**src/rtl/combination_sequencer_pkg.sv**
```systemverilog
// comb_seq_pkg: shared types and encodings for the combination sequencer.
//   state_e      - sequencer FSM states
//   LUT_*        - lut_WrRd command encodings
//   MODE_*       - cfg_mode encodings
//   abortable()  - states from which abort diverts to RESET
package comb_seq_pkg;

  typedef enum logic [3:0] {
    S_IDLE,
    S_WAIT_RDY,
    S_LUT_WR,
    S_LUT_GAP,
    S_CAPTURE,
    S_READOUT,
    S_DRAIN,
    S_RESET,
    S_DONE
  } state_e;

  localparam logic [1:0] LUT_WR   = 2'b10;
  localparam logic [1:0] LUT_RD   = 2'b01;
  localparam logic [1:0] LUT_IDLE = 2'b00;

  localparam logic [1:0] MODE_HIST = 2'b10;
  localparam logic [1:0] MODE_FIFO = 2'b01;

  // RESET and DONE already lead back to IDLE, so abort is only honoured
  // between WAIT_RDY and DRAIN.
  function automatic logic abortable(state_e s);
    return s inside {S_WAIT_RDY, S_LUT_WR, S_LUT_GAP, S_CAPTURE, S_READOUT, S_DRAIN};
  endfunction

endpackage

```
**src/rtl/combination_sequencer_if.sv**
```systemverilog
// Result stream (AXI-Stream style) between the sequencer and the host DMA.
//   tdata  - result word
//   tvalid - word present
//   tlast  - final word of the run
//   tready - sink accepts the word
interface combination_sequencer_if #(
  parameter int W = 32
);
  logic [W-1:0] tdata;
  logic         tvalid;
  logic         tlast;
  logic         tready;

  modport master (output tdata, tvalid, tlast, input  tready);
  modport slave  (input  tdata, tvalid, tlast, output tready);
endinterface

```
**src/rtl/combination_sequencer_skid.sv**
```systemverilog
// comb_seq_skid: 2-entry output buffer between the readout path and the
// result stream. All outputs come straight from registers.
//   push/push_data - write one entry (caller guarantees not full unless popping)
//   pop            - consume the head entry (caller guarantees not empty)
//   flush          - drop all entries; wins over push/pop in the same cycle
//   occ            - entries held (0..2)
//   head/valid     - oldest entry and its presence
module comb_seq_skid #(
  parameter int W = 33
) (
  input  logic         clk,
  input  logic         rst_n,
  input  logic         push,
  input  logic [W-1:0] push_data,
  input  logic         pop,
  input  logic         flush,
  output logic [1:0]   occ,
  output logic [W-1:0] head,
  output logic         valid
);

  logic [W-1:0] mem [2];
  logic         wr_ptr;
  logic         rd_ptr;

  always_ff @(posedge clk or negedge rst_n) begin
    if (!rst_n) begin
      mem[0] <= '0;
      mem[1] <= '0;
      wr_ptr <= 1'b0;
      rd_ptr <= 1'b0;
      occ    <= 2'd0;
    end else if (flush) begin
      wr_ptr <= 1'b0;
      rd_ptr <= 1'b0;
      occ    <= 2'd0;
    end else begin
      if (push) begin
        mem[wr_ptr] <= push_data;
        wr_ptr      <= ~wr_ptr;
      end
      if (pop) rd_ptr <= ~rd_ptr;
      // push+pop together leaves occupancy unchanged
      case ({push, pop})
        2'b10:   occ <= occ + 2'd1;
        2'b01:   occ <= occ - 2'd1;
        default: ;
      endcase
    end
  end

  assign head  = mem[rd_ptr];
  assign valid = (occ != 2'd0);

endmodule

```
**src/rtl/combination_sequencer.sv**
```systemverilog
// combination_sequencer: autonomous master for the combination module.
// Sequence per run: wait ready -> write LUT_DEPTH LUT entries (each followed
// by a one-cycle idle gap) -> capture for N cycles -> read back words into a
// 2-entry buffer that feeds the result stream -> drain -> reset the
// combination module -> done pulse.
// Ports:
//   clk, rst_n            - clock, async active-low reset
//   start, abort          - run trigger (IDLE only), abort level
//   cfg_*                 - run configuration, latched at start
//   busy, done, err       - status (done is a pulse, err sticky until start)
//   window..reset_comb    - control to the combination module
//   lut_WrRd/addr/dat_i   - LUT write port
//   ready_o..reset_comb_done - returns from the combination module
//   m                     - result stream master
module combination_sequencer
  import comb_seq_pkg::*;
#(
  parameter int CHANNELS    = 16,
  parameter int LUT_DEPTH   = 64,
  parameter int CNT_WIDTH   = 32,
  parameter int ACK_TIMEOUT = 1024,
  localparam int FW = $clog2(CHANNELS + 1),
  localparam int AW = $clog2(LUT_DEPTH),
  localparam int CW = $clog2(CHANNELS),
  localparam int TW = $clog2(ACK_TIMEOUT + 1)
) (
  input  logic                 clk,
  input  logic                 rst_n,
  input  logic                 start,
  input  logic                 abort,
  input  logic [63:0]          cfg_window,
  input  logic [FW-1:0]        cfg_filter_min,
  input  logic [FW-1:0]        cfg_filter_max,
  input  logic [1:0]           cfg_mode,
  input  logic [31:0]          cfg_capture_cycles,
  input  logic [16:0]          cfg_read_count,
  output logic                 busy,
  output logic                 done,
  output logic                 err,
  output logic [63:0]          window,
  output logic [FW-1:0]        filter_min,
  output logic [FW-1:0]        filter_max,
  output logic                 select_comb_fifo,
  output logic                 capture_enable,
  output logic                 start_reading,
  output logic                 ready_i,
  output logic                 reset_comb,
  output logic [1:0]           lut_WrRd,
  output logic [AW-1:0]        lut_addr,
  output logic [CHANNELS:0]    lut_dat_i,
  input  logic                 ready_o,
  input  logic                 lut_ack,
  input  logic                 comb_out_vd,
  input  logic [CNT_WIDTH-1:0] comb_count,
  input  logic                 reset_comb_done,
  combination_sequencer_if.master m
);

  // Entry i (1..CHANNELS) enables channel i-1; entry 0 and the tail are unused.
  function automatic logic [CHANNELS:0] lut_entry(logic [AW-1:0] i);
    logic [CHANNELS:0] e;
    e = '0;
    if (int'(i) >= 1 && int'(i) <= CHANNELS) begin
      e[CHANNELS] = 1'b1;
      e[CW-1:0]   = CW'(int'(i) - 1);
    end
    return e;
  endfunction

  state_e        state;
  logic [63:0]   lw;
  logic [FW-1:0] lfmin, lfmax;
  logic [1:0]    lmode;
  logic [31:0]   lcap;
  logic [16:0]   lrd;
  logic [31:0]   cap_cnt;
  logic [16:0]   acc;
  logic [TW-1:0] tmo_cnt;

  logic [31:0]          cap_eff;
  logic                 push, pop, flush;
  logic [1:0]           occ;
  logic [CNT_WIDTH:0]   sk_head;
  logic                 sk_valid;

  assign cap_eff = (lcap == 32'd0) ? 32'd1 : lcap;

  // Built from registers only, so m.tready never reaches ready_i.
  assign ready_i = (state == S_READOUT) && (occ != 2'd2) && (acc < lrd);
  assign push    = comb_out_vd && ready_i;
  assign pop     = sk_valid && m.tready;
  assign flush   = abort && abortable(state);

  comb_seq_skid #(.W(CNT_WIDTH + 1)) u_skid (
    .clk       (clk),
    .rst_n     (rst_n),
    .push      (push),
    .push_data ({(acc == lrd - 17'd1), comb_count}),
    .pop       (pop),
    .flush     (flush),
    .occ       (occ),
    .head      (sk_head),
    .valid     (sk_valid)
  );

  assign {m.tlast, m.tdata} = sk_head;
  assign m.tvalid           = sk_valid;

  always_ff @(posedge clk or negedge rst_n) begin
    if (!rst_n) begin
      state            <= S_IDLE;
      busy             <= 1'b0;
      done             <= 1'b0;
      err              <= 1'b0;
      window           <= '0;
      filter_min       <= '0;
      filter_max       <= '0;
      select_comb_fifo <= 1'b0;
      capture_enable   <= 1'b0;
      start_reading    <= 1'b0;
      reset_comb       <= 1'b0;
      lut_WrRd         <= LUT_IDLE;
      lut_addr         <= '0;
      lut_dat_i        <= '0;
      lw               <= '0;
      lfmin            <= '0;
      lfmax            <= '0;
      lmode            <= '0;
      lcap             <= '0;
      lrd              <= '0;
      cap_cnt          <= '0;
      acc              <= '0;
      tmo_cnt          <= '0;
    end else begin
      done <= 1'b0;
      if (flush) begin
        err           <= 1'b1;
        start_reading <= 1'b0;
        lut_WrRd      <= LUT_IDLE;
        reset_comb    <= 1'b1;
        tmo_cnt       <= '0;
        state         <= S_RESET;
      end else begin
        case (state)
          S_IDLE: if (start) begin
            lw    <= cfg_window;
            lfmin <= cfg_filter_min;
            lfmax <= cfg_filter_max;
            lmode <= cfg_mode;
            lcap  <= cfg_capture_cycles;
            lrd   <= cfg_read_count;
            err   <= 1'b0;
            busy  <= 1'b1;
            state <= S_WAIT_RDY;
          end
          S_WAIT_RDY: if (ready_o) begin
            window           <= lw;
            filter_min       <= lfmin;
            filter_max       <= lfmax;
            select_comb_fifo <= (lmode == MODE_FIFO);
            lut_WrRd         <= LUT_WR;
            lut_addr         <= '0;
            lut_dat_i        <= lut_entry('0);
            tmo_cnt          <= '0;
            state            <= S_LUT_WR;
          end
          S_LUT_WR: begin
            if (lut_ack) begin
              lut_WrRd <= LUT_IDLE;
              state    <= S_LUT_GAP;
            end else if (tmo_cnt == TW'(ACK_TIMEOUT - 1)) begin
              err        <= 1'b1;
              lut_WrRd   <= LUT_IDLE;
              reset_comb <= 1'b1;
              tmo_cnt    <= '0;
              state      <= S_RESET;
            end else begin
              tmo_cnt <= tmo_cnt + 1'b1;
            end
          end
          S_LUT_GAP: begin
            if (lut_addr == AW'(LUT_DEPTH - 1)) begin
              capture_enable <= 1'b1;
              cap_cnt        <= 32'd1;
              state          <= S_CAPTURE;
            end else begin
              lut_addr  <= lut_addr + 1'b1;
              lut_dat_i <= lut_entry(lut_addr + 1'b1);
              lut_WrRd  <= LUT_WR;
              tmo_cnt   <= '0;
              state     <= S_LUT_WR;
            end
          end
          S_CAPTURE: begin
            // cap_cnt counts cycles already spent here, starting at 1
            if (cap_cnt == cap_eff) begin
              if (lrd == 17'd0) begin
                reset_comb <= 1'b1;
                tmo_cnt    <= '0;
                state      <= S_RESET;
              end else begin
                start_reading <= 1'b1;
                acc           <= '0;
                state         <= S_READOUT;
              end
            end else begin
              cap_cnt <= cap_cnt + 32'd1;
            end
          end
          S_READOUT: if (push) begin
            acc <= acc + 17'd1;
            if (acc == lrd - 17'd1) begin
              start_reading <= 1'b0;
              state         <= S_DRAIN;
            end
          end
          S_DRAIN: if (occ == 2'd0) begin
            reset_comb <= 1'b1;
            tmo_cnt    <= '0;
            state      <= S_RESET;
          end
          S_RESET: begin
            if (reset_comb_done || tmo_cnt == TW'(ACK_TIMEOUT - 1)) begin
              if (!reset_comb_done) err <= 1'b1;
              reset_comb       <= 1'b0;
              capture_enable   <= 1'b0;
              window           <= '0;
              filter_min       <= '0;
              filter_max       <= '0;
              select_comb_fifo <= 1'b0;
              lut_addr         <= '0;
              lut_dat_i        <= '0;
              done             <= 1'b1;
              state            <= S_DONE;
            end else begin
              tmo_cnt <= tmo_cnt + 1'b1;
            end
          end
          S_DONE: begin
            busy  <= 1'b0;
            state <= S_IDLE;
          end
          default: state <= S_IDLE;
        endcase
      end
    end
  end

endmodule

```
**src/flat_wrapper.sv**
```systemverilog
// flat-port wrapper written by rule: the top's interface ports become plain ports
module combination_sequencer_flat import comb_seq_pkg::*;
#(
  parameter int CHANNELS    = 16,
  parameter int LUT_DEPTH   = 64,
  parameter int CNT_WIDTH   = 32,
  parameter int ACK_TIMEOUT = 1024,
  localparam int FW = $clog2(CHANNELS + 1),
  localparam int AW = $clog2(LUT_DEPTH),
  localparam int CW = $clog2(CHANNELS),
  localparam int TW = $clog2(ACK_TIMEOUT + 1)
)
  (clk, rst_n, start, abort, cfg_window, cfg_filter_min, cfg_filter_max, cfg_mode, cfg_capture_cycles, cfg_read_count, busy, done, err, window, filter_min, filter_max, select_comb_fifo, capture_enable, start_reading, ready_i, reset_comb, lut_WrRd, lut_addr, lut_dat_i, ready_o, lut_ack, comb_out_vd, comb_count, reset_comb_done, m_tdata, m_tvalid, m_tlast, m_tready);
  combination_sequencer_if #(.W(32)) m_i ();
  input  logic clk;
  input  logic rst_n;
  input  logic start;
  input  logic abort;
  input  logic [63:0] cfg_window;
  input  logic [FW-1:0] cfg_filter_min;
  input  logic [FW-1:0] cfg_filter_max;
  input  logic [1:0] cfg_mode;
  input  logic [31:0] cfg_capture_cycles;
  input  logic [16:0] cfg_read_count;
  output logic busy;
  output logic done;
  output logic err;
  output logic [63:0] window;
  output logic [FW-1:0] filter_min;
  output logic [FW-1:0] filter_max;
  output logic select_comb_fifo;
  output logic capture_enable;
  output logic start_reading;
  output logic ready_i;
  output logic reset_comb;
  output logic [1:0] lut_WrRd;
  output logic [AW-1:0] lut_addr;
  output logic [CHANNELS:0] lut_dat_i;
  input  logic ready_o;
  input  logic lut_ack;
  input  logic comb_out_vd;
  input  logic [CNT_WIDTH-1:0] comb_count;
  input  logic reset_comb_done;
  output wire logic [$bits(m_i.tdata)-1:0] m_tdata;
  output wire logic [$bits(m_i.tvalid)-1:0] m_tvalid;
  output wire logic [$bits(m_i.tlast)-1:0] m_tlast;
  input wire logic [$bits(m_i.tready)-1:0] m_tready;
  assign m_tdata = m_i.tdata;
  assign m_tvalid = m_i.tvalid;
  assign m_tlast = m_i.tlast;
  assign m_i.tready = m_tready;
  combination_sequencer #(.CHANNELS(CHANNELS), .LUT_DEPTH(LUT_DEPTH), .CNT_WIDTH(CNT_WIDTH), .ACK_TIMEOUT(ACK_TIMEOUT)) u_core (.clk(clk), .rst_n(rst_n), .start(start), .abort(abort), .cfg_window(cfg_window), .cfg_filter_min(cfg_filter_min), .cfg_filter_max(cfg_filter_max), .cfg_mode(cfg_mode), .cfg_capture_cycles(cfg_capture_cycles), .cfg_read_count(cfg_read_count), .busy(busy), .done(done), .err(err), .window(window), .filter_min(filter_min), .filter_max(filter_max), .select_comb_fifo(select_comb_fifo), .capture_enable(capture_enable), .start_reading(start_reading), .ready_i(ready_i), .reset_comb(reset_comb), .lut_WrRd(lut_WrRd), .lut_addr(lut_addr), .lut_dat_i(lut_dat_i), .ready_o(ready_o), .lut_ack(lut_ack), .comb_out_vd(comb_out_vd), .comb_count(comb_count), .reset_comb_done(reset_comb_done), .m(m_i));
endmodule
```
**config.mk**
```make
export PLATFORM = asap7
export DESIGN_NAME = combination_sequencer_flat
export DESIGN_NICKNAME = d
export VERILOG_FILES = /design/src/rtl/combination_sequencer_pkg.sv /design/src/rtl/combination_sequencer_if.sv /design/src/rtl/combination_sequencer_skid.sv /design/src/rtl/combination_sequencer.sv /design/src/flat_wrapper.sv
export SDC_FILE = /design/constraint.sdc
export NUM_CORES = 1
export LEC_CHECK = 0
export BUFFER_PORTS_ARGS = -buffer_cell BUFx2_ASAP7_75t_R
export CORE_MARGIN = 1.2
export CORE_UTILIZATION = 45
export CORNER = BC
export DETAILED_ROUTE_END_ITERATION = 10
export GPL_TIMING_DRIVEN = 0
export PLACE_DENSITY = 0.67
export SLEW_MARGIN = 20
export SYNTH_ARGS = -nofsm -noshare
export SYNTH_HDL_FRONTEND = slang
export SYNTH_HIERARCHICAL = 1
export SYNTH_MINIMUM_KEEP_SIZE = 0
export SYNTH_SLANG_ARGS = --single-unit
```
**constraint.sdc**
```tcl
# times in ps, capacitances in fF
create_clock -name clk -period 460 [get_ports clk]
set_input_delay 92 -clock clk [delete_from_list [all_inputs] [get_ports clk]]
set_output_delay 92 -clock clk [all_outputs]
set_load 0.5 [all_outputs]
```
**Yosys cells after proc, flatten, opt, wreduce, memory -nomap -nowiden**

Cells that the tools add are included.

- Register bits after elaboration: 365
- Bits in latches: 0
- Memory bits (writable): 0
- Memory bits (read-only): 0
- Input bits: 166
- Output and inout port bits: 141
- Memories kept: 0

- Add/sub/neg operators: 8
- Multipliers: 0
- Divide/modulo/power cells: 0
- Magnitude comparators: 6
- Eq/ne operators: 40
- Shift operators: 0
- Multiplexer cells: 95
- Bitwise logic cells: 5
- Reductions and logical operators: 42

Operator list:

| kind | number |
|---|---|
| $mux 33 | 4 |
| $mux 64 | 2 |
| $pmux 64 s2 | 1 |
| $mux 17 | 6 |
| $mux 11 | 9 |
| $mux 32 | 3 |
| $bwmux 66 | 1 |
| $pmux 11 s6 | 1 |
| $pmux 32 s2 | 1 |
| $pmux 17 s3 | 1 |
| $mux 4 | 11 |
| $ne 3x2->1 const B | 13 |
| $pmux 17 s2 | 1 |
| $demux 33 s1 | 1 |
| $add 32x1->32 const B | 1 |
| $eq 32x32->1 | 1 |
| $logic_not 32->1 | 1 |
| $pmux 4 s8 | 1 |
| $mux 1 | 27 |
| $pmux 5 s2 | 2 |
| $mux 6 | 3 |
| $ne 2x2->1 const B | 9 |
| $pmux 6 s3 | 1 |
| $add 17x1->17 const B | 1 |
| other kinds (51) | 94 |

**Depth between registers and ports, before layout**

Gate-level depths: netlist of the first run.

- Word-level depth: 7
- Gate-level depth with buffers: 14
- Mapped depth without buffers: 11

**By module**

Netlist of the first run, hierarchy kept.

Modules (own cells, without submodules):

| module | times used | cells each | area an instance (um2) | seq. area each (um2) |
|---|---|---|---|---|
| combination_sequencer | 1 | 1451 | 216.032 | 106.901 |
| comb_seq_skid | 1 | 345 | 50.782 | 26.536 |

**Worst setup path after synthesis of the first run**

No wires, ideal clock.

- Kind: reg2reg
- Start point: register u_core.acc[14]
- End point: register u_core/u_skid/mem[33] in the netlist's numbering
- Arrival: 322.0 ps
- Required time: 445.4 ps
- Path slack: 123.4 ps
- Stages on the path, launching flop included: 15
- Cell sequence: DFFASRHQNx1 -> BUFx2 -> XNOR2x2 -> AND2x2 -> AND4x1 -> AND4x1 -> AOI221x1 -> NAND3x1 -> INVx1 -> BUFx2 -> AND3x4 -> BUFx12f -> BUFx12f -> NOR2x1 -> AO21x2

- Cells in the longest elaborated chain, start to end: 4

Ends and longest elaborated chain:

| what | line | text |
|---|---|---|
| from (decl) | combination_sequencer.sv:77 | `logic [16:0] acc;` |
| from (signal assigned) | combination_sequencer.sv:211 | `acc <= acc + 17'd1;` |
| $lt 17x17->1 | combination_sequencer.sv:89 | `assign ready_i = (state == S_READOUT) && (occ != 2'd2) && (acc < lrd);` |
| $logic_and 1x1->1 | combination_sequencer.sv:89 |  |
| $logic_and 1x1->1 | combination_sequencer.sv:90 | `assign push = comb_out_vd && ready_i;` |
| named net u_core.push | combination_sequencer.sv:81 | `logic push, pop, flush;` |
| $reduce_and 2->1 (no line) | -- |  |
| to (signal, indexed assignment) | combination_sequencer_skid.sv:39 | `mem[wr_ptr] <= push_data;` |
| to (decl) | combination_sequencer_skid.sv:22 | `logic [W-1:0] mem [2];` |

The timed path passes the listed nets, and every way through them passes these cells.
A chain may end at the register's enable or synchronous reset.

**Worst setup path in the final report of the first run**

- Start point: register u_core.state[1]
- End point: output port ready_i

- Cells in the longest elaborated chain, start to end: 3

Ends and longest elaborated chain:

| what | line | text |
|---|---|---|
| from (decl) | combination_sequencer.sv:70 | `state_e state;` |
| from (signal assigned) | combination_sequencer.sv:111 | `state <= S_IDLE;` |
| from (signal assigned) | combination_sequencer.sv:142 | `state <= S_RESET;` |
| from (signal assigned) | combination_sequencer.sv:154 | `state <= S_WAIT_RDY;` |
| $eq 4x3->1 | combination_sequencer.sv:89 |  |
| $logic_and 1x1->1 (2 in a row) | combination_sequencer.sv:89 |  |
| to (decl) | flat_wrapper.sv:34 | `output logic ready_i;` |

Every way passes these cells.

==> results of run 1 <==
[registers in the layout (all words and copies together) (netlist names), 2 cells and up]
| signal | flops |
|---|---|
| u_core/u_skid/mem | 66 |
| u_core/lw | 64 |
| u_core/window | 64 |
| u_core/cap_cnt | 32 |
| u_core/lcap | 32 |
| u_core/acc | 17 |
| u_core/lrd | 17 |
| u_core/tmo_cnt | 11 |
| u_core/lut_addr | 6 |
| u_core/filter_max | 5 |
| u_core/filter_min | 5 |
| u_core/lfmax | 5 |
| u_core/lfmin | 5 |
| u_core/lut_dat_i | 5 |
| u_core/state | 4 |
| u_core/lmode | 2 |
| u_core/u_skid/occ | 2 |
[cells in the final DEF, fill, tap and decap left out, drive strengths merged, types with 41 or more instances in the layout]
cell and n:
OAI21 110, OA21 57, NAND2 74, XNOR2 50, AND4 41, OR3 127
BUF 449, DFFASRHQN 352, AO21 218, TIEHI 352, INV 191, NOR2 212
[routing by layer]
layer  wire, µm  global-route usage [%]  vias up  share of wire, %
M4          717                    3.07      212                11
M6            0                       0        0                 0
M5          296                    3.03        2               4.6
M1            -                       -     6992                 -
M2         2370                    25.1    10900                37
M3         3030                    20.7     1341                47
M7            0                       0        -                 0
[logic make-up (layout without fill, tap and decap cells)]
logic type | after synthesis | in the layout
AOI/OAI and AO/OA | 466 | 466
xor gates and xnor gates | 73 | 73
adders and majority gates | 1 | 1
buffers and inverters | 311 | 642
DFF | 352 | 352
other | 3 | 365
and+or+nand+nor | 590 | 590
[worst max-delay path, delay by kind of cell (launching register included)]
kind            cells  cell delay, ps
compound gates      2              48
simple gates        3              96
flops               1              55
buf+inv             2              36
[stage by stage]
stage          power (mW)  setup slack [ps]  utilization, %
6_report             5.48              58.6            54.6
5_1_grt              5.66              47.1            54.6
4_1_cts              5.49              58.0            54.6
3_5_place_dp         4.61              86.2            53.1
3_3_place_gp         4.60              -119            52.9
2_1_floorplan        4.08               123               -
[worst max path at each step]
stage | slack, ps | cells after the start | startpoint | endpoint
floorplan | 123 | 14 | u_core/acc[14] | u_core/u_skid/mem[33]
global placement | -119 | 1 | rst_n | u_core/lw[7]
detailed placement | 86 | 14 | u_core/acc[14] | u_core/u_skid/mem[19]
CTS | 58 | 7 | u_core/state[1] | ready_i
global route | 47 | 7 | u_core/state[1] | ready_i
finish | 59 | 7 | u_core/state[1] | ready_i
[power by group through the flow]
stage,combinational (mW),clock [mW],sequential (mW)
6_report,2.45,0.887,2.14
5_1_grt,2.56,0.929,2.17
4_1_cts,2.45,0.896,2.14
3_5_place_dp,2.44,0,2.16
3_3_place_gp,2.41,0,2.19
2_1_floorplan,1.98,0,2.10
[layout make-up]
cell class | instances | share of cell area, %
flip-flops and latches | 352 | 41.9
multi-input cells | 1130 | 36.0
repair buffers | 295 | 7.01
tie cells | 365 | 5.01
plain buffers | 126 | 3.25
inverters | 185 | 2.55
clock buffers | 28 | 2.31
well taps | 178 | 1.63
clock inverters | 8 | 0.389
==> results.json, run 1 <==
{
  "synth_comb_area_leader": "simple AND/OR/NAND/NOR gates",
  "synth_most_common_cell": "DFFASRHQNx1",
  "dieArea_um2": 716,
  "cpMaxStageDelayCell": "DFFASRHQNx1",
  "drt_iter0_drc": 535,
  "post_route_cells_drive_above_1_share_pct": 28.0,
  "avgRoutedWirePerCell_um": 2.40,
  "clock_pin_transition_on_the_worst_setup_and_hold_timing_paths_ps": 14,
  "setup_violations": 0,
  "synthesis.instances": 1796,
  "timing.final.crit_share_pct": 87.3,
  "powerDensity_nw_per_um2": 17200,
  "crit_required_ps": 368,
  "synth.cell_area_um2": 267,
  "postLayoutCellArea_um2": 319,
  "floorplan.initialDensity_pct": 45.7,
  "synth_top_cell_area_share_pct": 50.0,
  "clockBufferDepth": 3,
  "setup_tns_final_ps": 0,
  "floorplan.rows": 89,
  "sequentialPowerShare_pct": 39.1,
  "synth_commonest_cells": "352 x DFFASRHQNx1, 212 x NOR2x1, 198 x AO21x1",
  "cp_data_arrival_time_ps": 309,
  "dp_hpwl_mm": 4.87,
  "layoutNonFillerInstCount": 2667,
  "worst_r2r_path_depth": 13,
  "drt_wl_total_mm": 6.41,
  "grt.overflow.total": 0,
  "detail_route.first_pass.iterations": 6,
  "worstPathMaxFanout": 7,
  "timing_worst_setup_path_type": "reg2out",
  "timing.critical_path.cells": "INVx1, OR3x1, OR2x2, AO221x1, AOI221x1, AND2x2, BUFx2",
  "synth_xor_area_share_pct": 4.39,
  "vdd_ir_drop_max_mv": 4.74,
  "port_buffers": 292,
  "synth.lib_cells_used.distinct": 42,
  "dieHeight_um": 26.7,
  "ys_top_cells_by_area": "DFFASRHQNx1 50%, NOR2x1 7.0%, AO21x1 6.5%",
  "cap_violations": 0,
  "crit_path_start_kind": "register",
  "synth.yosys.seq_area_share_pct": 50.0,
  "grt_start_max_net_pins": 102,
  "vias_per_cell": 7.31,
  "gr-usage-all-layers_pct": 10.5,
  "io-pin-count": 307,
  "setup_repair_after_global_routing_missed_its_margin": "no",
  "first_global_vias": 17700,
  "nFillCells": 3097,
  "drc": 0,
  "core_um2": 584,
  "clock_tree_root": "BUFx8",
  "cts-resized-gates": 0,
  "timing.clock.skew_ps": 8.02,
  "dp.cells": 2631,
  "p_int_mw": 3.45,
  "globalplace.congestion": 0.592,
  "yosys.area_share.adder_pct": 0.0492,
  "sw_frac_of_total_pct": 37.1,
  "worst_setup_path_end_kind": "primary output",
  "synthSimpleGateAreaFrac_pct": 20.1,
  "ys_ff_latch": 352,
  "r2r-end": "u_core/u_skid/mem[19]",
  "net-switching-power_mw": 2.03,
  "max_clock_freq_ghz": 2.49,
  "outcome": "finished clean",
  "global_route_wire_length_before_repair_mm": 9.70,
  "tritoncts.num_buffers": 20,
  "cts.repair_timing.setup_buffer_count": 0,
  "synthArstFlopShare_pct": 100,
  "yosysTopAreaCell": "DFFASRHQNx1",
  "power_frac_comb_pct": 44.7,
  "power.clock.fraction_pct": 16.2,
  "fin_nets": 2641,
  "synth_compound_area_share_pct": 18.5,
  "r2r-start": "u_core/state[1]",
  "cts_tree": "built",
  "timing.slew.headroom_pct": 19.8,
  "cts_hold_buf": 0,
  "timing_hold_violations_final": 0,
  "rrSetupSlack_ps": 72,
  "antenna_left": 0,
  "avg_cell_area_syn_um2": 0.149,
  "power.leakage_nw": 166,
  "maxSlewViolCount": 0,
  "fin_hold_ws_ps": 23.7,
  "slowest_delay_ps": 55,
  "ys.warnings.count": 34,
  "dpl_cell_area_um2": 310,
  "area_growth_syn_to_layout_pct": 19.5,
  "n_antenna_cell": 0,
  "worst-slew-pin-transition_ps": 257,
  "dieWidth_um": 26.7,
  "min-delay-path-class": "in2async",
  "clock_tree.htree_level_count": 1,
  "sequential_cell_area_um2": 133,
  "multi_input_comb_area_um2": 115,
  "fin_crit_ps": 401,
  "cts_sinks": 352,
  "total_via_count_after_detailed_routing": 19500,
  "worstSkewPairLatency_ps": 72,
  "ys_dominant_reg_cell": "DFFASRHQNx1"
}
Note: power is estimated with default switching activity, not from simulation.
==> run 2: changes to the inputs <==
Settings changed: SYNTH_HIERARCHICAL 1 to default, SYNTH_MINIMUM_KEEP_SIZE 0 to default.
==> run 2 against run 1 <==
Die area is 1.0% lower; combinational power increased by 12%; register-to-register slack gained 21 ps; clock power decreased by 3.5%; worst setup slack better by 29 ps; synthesized area down 1.1%; clock skew up 0.45 ps; routed wire length shrank 3.7%; global-route usage fell by 0.31 points; sequential power increased by 8%; non-clock buffer count decreased by 4; maximum frequency is 7.8% higher; critical endpoint unchanged.
==> results.json, run 2 <==
{
  "outcome": "finished clean",
  "post_route_cells_drive_above_1_share_pct": 27.0,
  "avg_cell_area_syn_um2": 0.148,
  "setup_repair_after_global_routing_missed_its_margin": "no",
  "cp_data_arrival_time_ps": 280,
  "synth_top_cell_area_share_pct": 50.6,
  "floorplan.rows": 89,
  "ys_dominant_reg_cell": "DFFASRHQNx1",
  "globalplace.congestion": 0.576,
  "worst_r2r_path_depth": 11,
  "max_flop_register": "u_core.u_skid.mem",
  "power.clock.fraction_pct": 14.5,
  "ys.warnings.count": 1,
  "r2r-start": "u_core.tmo_cnt[0]",
  "layoutNonFillerInstCount": 2658,
  "cpMaxStageDelayCell": "DFFASRHQNx1",
  "sequentialPowerShare_pct": 39.1,
  "dp.cells": 2624,
  "powerDensity_nw_per_um2": 18700,
  "synthArstFlopShare_pct": 100,
  "drt_iter0_drc": 512,
  "cts_hold_buf": 0,
  "avgRoutedWirePerCell_um": 2.32,
  "synth.cell_area_um2": 264,
  "vias_per_cell": 7.18,
  "worst-slew-pin-transition_ps": 281,
  "timing_hold_violations_final": 0,
  "dieHeight_um": 26.6,
  "setup_violations": 0,
  "dpl_cell_area_um2": 307,
  "cp_common_cell": "AND2x2",
  "crit_path_start_kind": "register",
  "final_common_cell": "BUFx2",
  "largest_regs": "u_core.u_skid.mem (66), u_core.lw (64), u_core.window (64)",
  "slowest_delay_ps": 39,
  "total_via_count_after_detailed_routing": 19100,
  "timing_worst_setup_path_type": "reg2out",
  "r2r-end": "u_core.select_comb_fifo",
  "dp_hpwl_mm": 4.69,
  "setup_slack_ps": 87.7,
  "cts-resized-gates": 0,
  "power_frac_comb_pct": 46.4,
  "clockBufferDepth": 3,
  "n_antenna_cell": 0,
  "fin_nets": 2633,
  "ys_top_cells_by_area": "DFFASRHQNx1 51%, OAI21x1 6.6%, AO21x1 6.5%",
  "power.leakage_nw": 151,
  "io-pin-count": 307,
  "max_clock_freq_ghz": 2.69,
  "grt_start_max_net_pins": 98,
  "tritoncts.num_buffers": 19,
  "gr-usage-all-layers_pct": 10.2,
  "largest_register_ff_count": 66,
  "cts_tree": "built",
  "synth_commonest_cells": "352 x DFFASRHQNx1, 197 x AO21x1, 194 x INVx1",
  "core_um2": 580,
  "floorplan.initialDensity_pct": 45.5,
  "dieWidth_um": 26.6,
  "dieArea_um2": 708,
  "mostFrequentLayoutCells": "413 x BUFx2, 352 x DFFASRHQNx1, 352 x TIEHIx1",
  "min-delay-path-class": "in2async",
  "timing.slew.headroom_pct": 12.1,
  "synth.lib_cells_used.distinct": 38,
  "worstSkewPairLatency_ps": 71,
  "maxSlewViolCount": 0,
  "sw_frac_of_total_pct": 37.3,
  "cts_sinks": 352,
  "drc": 0,
  "synthesis.instances": 1787,
  "cts.repair_timing.setup_buffer_count": 0,
  "clock_pin_transition_on_the_worst_setup_and_hold_timing_paths_ps": 14,
  "yosysTopAreaCell": "DFFASRHQNx1",
  "cap_violations": 0,
  "dp_worst_setup_slack_ps": 102,
  "finalPower_mw": 5.90,
  "detail_route.first_pass.iterations": 4,
  "p_int_mw": 3.70,
  "grt.overflow.total": 0,
  "port_buffers": 293,
  "area_growth_syn_to_layout_pct": 19.5,
  "postLayoutCellArea_um2": 315,
  "crit_required_ps": 368,
  "synth_most_common_cell": "DFFASRHQNx1",
  "clock_tree.htree_level_count": 1,
  "fin_crit_ps": 372,
  "antenna_left": 0,
  "worst_setup_path_end_kind": "primary output",
  "clock_tree_root": "BUFx8",
  "worstPathMaxFanout": 9,
  "timing.final.crit_share_pct": 80.9,
  "global_route_wire_length_before_repair_mm": 9.43,
  "synth.yosys.seq_area_share_pct": 50.6,
  "first_global_vias": 17400,
  "rrSetupSlack_ps": 93,
  "timing.critical_path.cells": "BUFx3, INVx1, AND2x2, NAND2x1, OR4x1, AOI211x1, AND2x2, BUFx2",
  "net-switching-power_mw": 2.20,
  "ys_ff_latch": 352,
  "timing.clock.skew_ps": 8.47,
  "drt_wl_total_mm": 6.17,
  "vdd_ir_drop_max_mv": 5.05
}
## run 2: through the flow
| step | utilization, % | hold WS [ps] | setup TNS [ps] |
|---|---|---|---|
| finish | 54.3 | 21.6 | 0 |
| global route | 54.3 | 18.7 | 0 |
| CTS | 54.3 | 20.6 | 0 |
| detailed placement | 53.0 | 38.0 | 0 |
| global placement | 52.8 | 38.0 | -25886 |
| floorplan | - | 36.9 | 0 |
## run 2: power groups by stage
| stage | Sequential (mW) | Clock (mW) | Combinational (mW) |
|---|---|---|---|
| 2_1_floorplan | 2.26 | 0 | 2.19 |
| 3_3_place_gp | 2.35 | 0 | 2.71 |
| 3_5_place_dp | 2.33 | 0 | 2.74 |
| 4_1_cts | 2.31 | 0.863 | 2.75 |
| 5_1_grt | 2.34 | 0.897 | 2.87 |
| 6_report | 2.31 | 0.856 | 2.74 |
## run 2: worst max-delay path, delay by kind of cell (launching register included)
kind	cells	cell delay, ps
AND/OR/NAND/NOR	4	98
buffers and inverters	3	57
flip-flops	1	39
AO/OA/AOI/OAI	1	14
## run 2: per-layer routing
| layer | track usage, % | vias to the layer above | share of wire, % | wire length (µm) |
|---|---|---|---|---|
| M7 | 0 | - | 0 | 0 |
| M4 | 3.10 | 196 | 12 | 719 |
| M5 | 2.42 | 0 | 4.0 | 245 |
| M6 | 0 | 0 | 0 | 0 |
| M1 | - | 6938 | - | - |
| M2 | 24.7 | 10700 | 37 | 2300 |
| M3 | 20.1 | 1246 | 47 | 2910 |
## run 2: kinds of logic after synthesis
family          share of synthesized area [%]
buf+inv                                  6.61
compound gates                           19.4
simple gates                             19.4
other cells                            0.0332
xor+xnor                                 3.95
flops                                    50.6
## run 2: layout make-up
| type | instances | area (µm²) |
|---|---|---|
| buffer | 121 | 8.94 |
| clock buffer | 29 | 7.23 |
| clock inverter | 5 | 0.700 |
| fill | 3108 | 265 |
| inverter | 194 | 8.49 |
| multi-input combinational | 1118 | 113 |
| sequential | 352 | 133 |
| tap | 178 | 5.19 |
| tie | 365 | 16.0 |
| timing repair buffer | 296 | 22.4 |
## run 2: worst max-delay path by stage
stage               slack (ps)               from                 endpoint  cells past startpoint
detailed placement         102  u_core.tmo_cnt[0]  u_core.select_comb_fifo                     11
global route                78  u_core.tmo_cnt[0]  u_core.select_comb_fifo                     11
CTS                         88    u_core.state[0]                  ready_i                      8
global placement          -104              rst_n          u_core.lcap[12]                      1
floorplan                  131  u_core.tmo_cnt[0]  u_core.select_comb_fifo                     11
finish                      88    u_core.state[0]                  ready_i                      8
==> run 3: changes to the inputs <==
Settings changed: ABC_AREA from default to 1, PLACE_DENSITY 0.67 to 0.69.
Clock period 460 ps to 340 ps, I/O delays scaled along.
==> run 3 against run 2 <==
Sequential share of layout area down 4.5 points; register-to-register slack got worse by 64 ps; utilization shrank 0.21 points; total power up 58%; critical path depth decreased by 1; via count is 6.1% higher; die area grew 12%; synthesized area up 13%.
==> results.json, run 3 <==
{
  "antenna_left": 0,
  "m4_wirelength_um": 617,
  "ys_dominant_reg_cell": "DFFASRHQNx1",
  "dp_hpwl_mm": 5.02,
  "timing_worst_setup_path_type": "reg2out",
  "powerDensity_nw_per_um2": 26500,
  "fin_crit_ps": 328,
  "dieHeight_um": 28.1,
  "dieWidth_um": 28.1,
  "timing.clock.skew_ps": 9.52,
  "cpMaxStageDelayCell": "DFFASRHQNx1",
  "tritoncts.num_buffers": 20,
  "grt_start_max_net_pins": 98,
  "vdd_ir_drop_max_mv": 6.96,
  "cts_tree": "built",
  "worst_setup_path_end_kind": "primary output",
  "drt_iter0_drc": 374,
  "fin_nets": 2996,
  "clockBufferDepth": 3,
  "port_buffers": 293,
  "power.leakage_nw": 174,
  "synthArstFlopShare_pct": 100,
  "cap_violations": 0,
  "ys_top_cells_by_area": "DFFASRHQNx1 45%, NOR2x1 15%, AO21x1 10%",
  "maxSlewViolCount": 0,
  "yosysTopAreaCell": "DFFASRHQNx1",
  "nFillCells": 3497,
  "setup_violations": 0,
  "yosys.area_share.adder_pct": 0.0881,
  "max_clock_freq_ghz": 3.05,
  "largest_register_ff_count": 66,
  "floorplan.rows": 94,
  "synth.cell_area_um2": 298,
  "cts_sinks": 352,
  "crit_path_start_kind": "register",
  "synth_compound_area_share_pct": 15.0,
  "detail_route.first_pass.iterations": 4,
  "clock_pin_transition_on_the_worst_setup_and_hold_timing_paths_ps": 15,
  "synthesis.instances": 2144,
  "timing.final.crit_share_pct": 96.4,
  "worst_r2r_path_depth": 13,
  "max_flop_register": "u_core.u_skid.mem",
  "avgRoutedWirePerCell_um": 2.11,
  "synth.yosys.seq_area_share_pct": 44.8,
  "final_common_cell": "NOR2x1",
  "min-delay-path-class": "in2reg",
  "drt_wl_total_mm": 6.50,
  "core_um2": 651,
  "grt.overflow.total": 0,
  "hold_critical_path_depth": 2,
  "timing_hold_violations_final": 0,
  "avg_cell_area_syn_um2": 0.139,
  "detail_route.wirelength.m2_mm": 2.44,
  "first_global_vias": 18900,
  "dieArea_um2": 791,
  "ys_ff_latch": 352,
  "synth_xor_area_share_pct": 5.65,
  "io-pin-count": 307,
  "largest_regs": "u_core.u_skid.mem (66), u_core.lw (64), u_core.window (64)",
  "global_route_wire_length_before_repair_mm": 10.1,
  "outcome": "finished clean",
  "layoutNonFillerInstCount": 3080,
  "crit_required_ps": 272,
  "routed_length_on_m3_mm": 3.17,
  "worstSkewPairLatency_ps": 73,
  "vias_per_cell": 6.58,
  "fin_hold_ws_ps": 6.63,
  "post_route_cells_drive_above_1_share_pct": 24.2,
  "timing.slew.headroom_pct": 18.4,
  "dp.cells": 3039,
  "synthSimpleGateAreaFrac_pct": 27.2,
  "floorplan.initialDensity_pct": 45.8,
  "slowest_delay_ps": 58,
  "clock_tree_root": "BUFx8",
  "synth.lib_cells_used.distinct": 38,
  "synth_top_cell_area_share_pct": 44.8,
  "globalplace.congestion": 0.586,
  "drc": 0,
  "n_antenna_cell": 0,
  "setup_tns_final_ps": 0,
  "synth_commonest_cells": "511 x NOR2x1, 352 x DFFASRHQNx1, 347 x AO21x1",
  "timing.critical_path.cells": "XNOR2x2, NAND2x1, NOR3x1, AOI21x1, OAI21x1, INVx2, BUFx2",
  "synth_comb_area_leader": "simple AND/OR/NAND/NOR gates",
  "rrSetupSlack_ps": 30,
  "synth_most_common_cell": "NOR2x1",
  "worst-slew-pin-transition_ps": 261,
  "total_via_count_after_detailed_routing": 20300,
  "ys.warnings.count": 1,
  "area_growth_syn_to_layout_pct": 18.3,
  "clock_tree.htree_level_count": 1,
  "worstPathMaxFanout": 5,
  "setup_repair_after_global_routing_missed_its_margin": "no",
  "mostFrequentLayoutCells": "511 x NOR2x1, 376 x BUFx2, 352 x DFFASRHQNx1, 352 x TIEHIx1, 347 x AO21x1",
  "cp_data_arrival_time_ps": 260,
  "gr-usage-all-layers_pct": 9.70
}
-- run 3: per-layer routing --
layer	vias to the layer above	share of wire, %	global-route usage [%]
M2	11200	38	23.1
M3	1142	49	20.0
M4	221	9.5	2.03
M7	-	0	0
M6	0	0	0
M5	0	4.2	2.28
M1	7676	-	-
-- run 3: power breakdown --
group          total [mW]  switching [mW]  internal, mW  leakage [nW]
Combinational        5.01            2.52          2.50           126
Sequential           3.15           0.682          2.46          39.8
Clock                1.19           0.558         0.632          7.83
Total                9.35            3.76          5.59           174
-- run 3: area by class of cell --
| cell class | instances | area (µm²) | share of cell area (%) |
|---|---|---|---|
| clock inverters | 5 | 0.889 | 0.252 |
| well taps | 236 | 6.88 | 1.95 |
| repair buffers | 301 | 23.1 | 6.55 |
| multi-input cells | 1428 | 143 | 40.5 |
| plain buffers | 123 | 11.1 | 3.14 |
| clock buffers | 31 | 7.65 | 2.17 |
| tie cells | 365 | 16.0 | 4.53 |
| inverters | 239 | 10.5 | 2.99 |
| flip-flops and latches | 352 | 133 | 37.9 |
-- run 3: through the flow --
stage          area [µm²]  util (%)  total power [mW]  setup slack [ps]
2_1_floorplan         314         -              7.30              58.2
3_3_place_gp          342      52.6              8.15              -197
3_5_place_dp          343      52.7              8.19              33.5
4_1_cts               352      54.0              9.39              7.01
5_1_grt               352      54.1              9.70             0.468
6_report              352      54.1              9.35              12.1
-- run 3: final timing paths --
check | from | end
worst min-delay path | cfg_capture_cycles[25] | u_core.lcap[25]
min in group asynchronous | rst_n | u_core.lw[23]
worst min register to register | u_core.lut_WrRd[1] | u_core.lut_WrRd[1]
worst max-delay path | u_core.acc[8] | ready_i
worst max register to register | u_core.lcap[4] | u_core.tmo_cnt[10]
max in group asynchronous | rst_n | u_core.lrd[4]
-- run 3: cells by family (layout without fill, tap and decap cells) --
group	count (synthesis)	count (layout)
XOR/XNOR	105	105
buffers and inverters	362	699
AO/OA/AOI/OAI	472	472
flip-flops	352	352
adder cells (fa/ha/maj)	2	2
other	2	365
AND/OR/NAND/NOR	849	849
-- run 3: worst max-delay path: cells and delay by family, from the launching register on --
kind	cells	cell delay, ps
AOI/OAI and AO/OA	2	29
xor gates and xnor gates	1	36
buffers and inverters	2	25
DFF	1	58
and+or+nand+nor	2	40
-- run 3: what timing repair did --
action,4_1_cts,5_1_grt
hold endpoints to repair,0,2
setup buffers,0,3
setup endpoints to repair,0,1
hold buffers,0,1
resized for setup,0,0
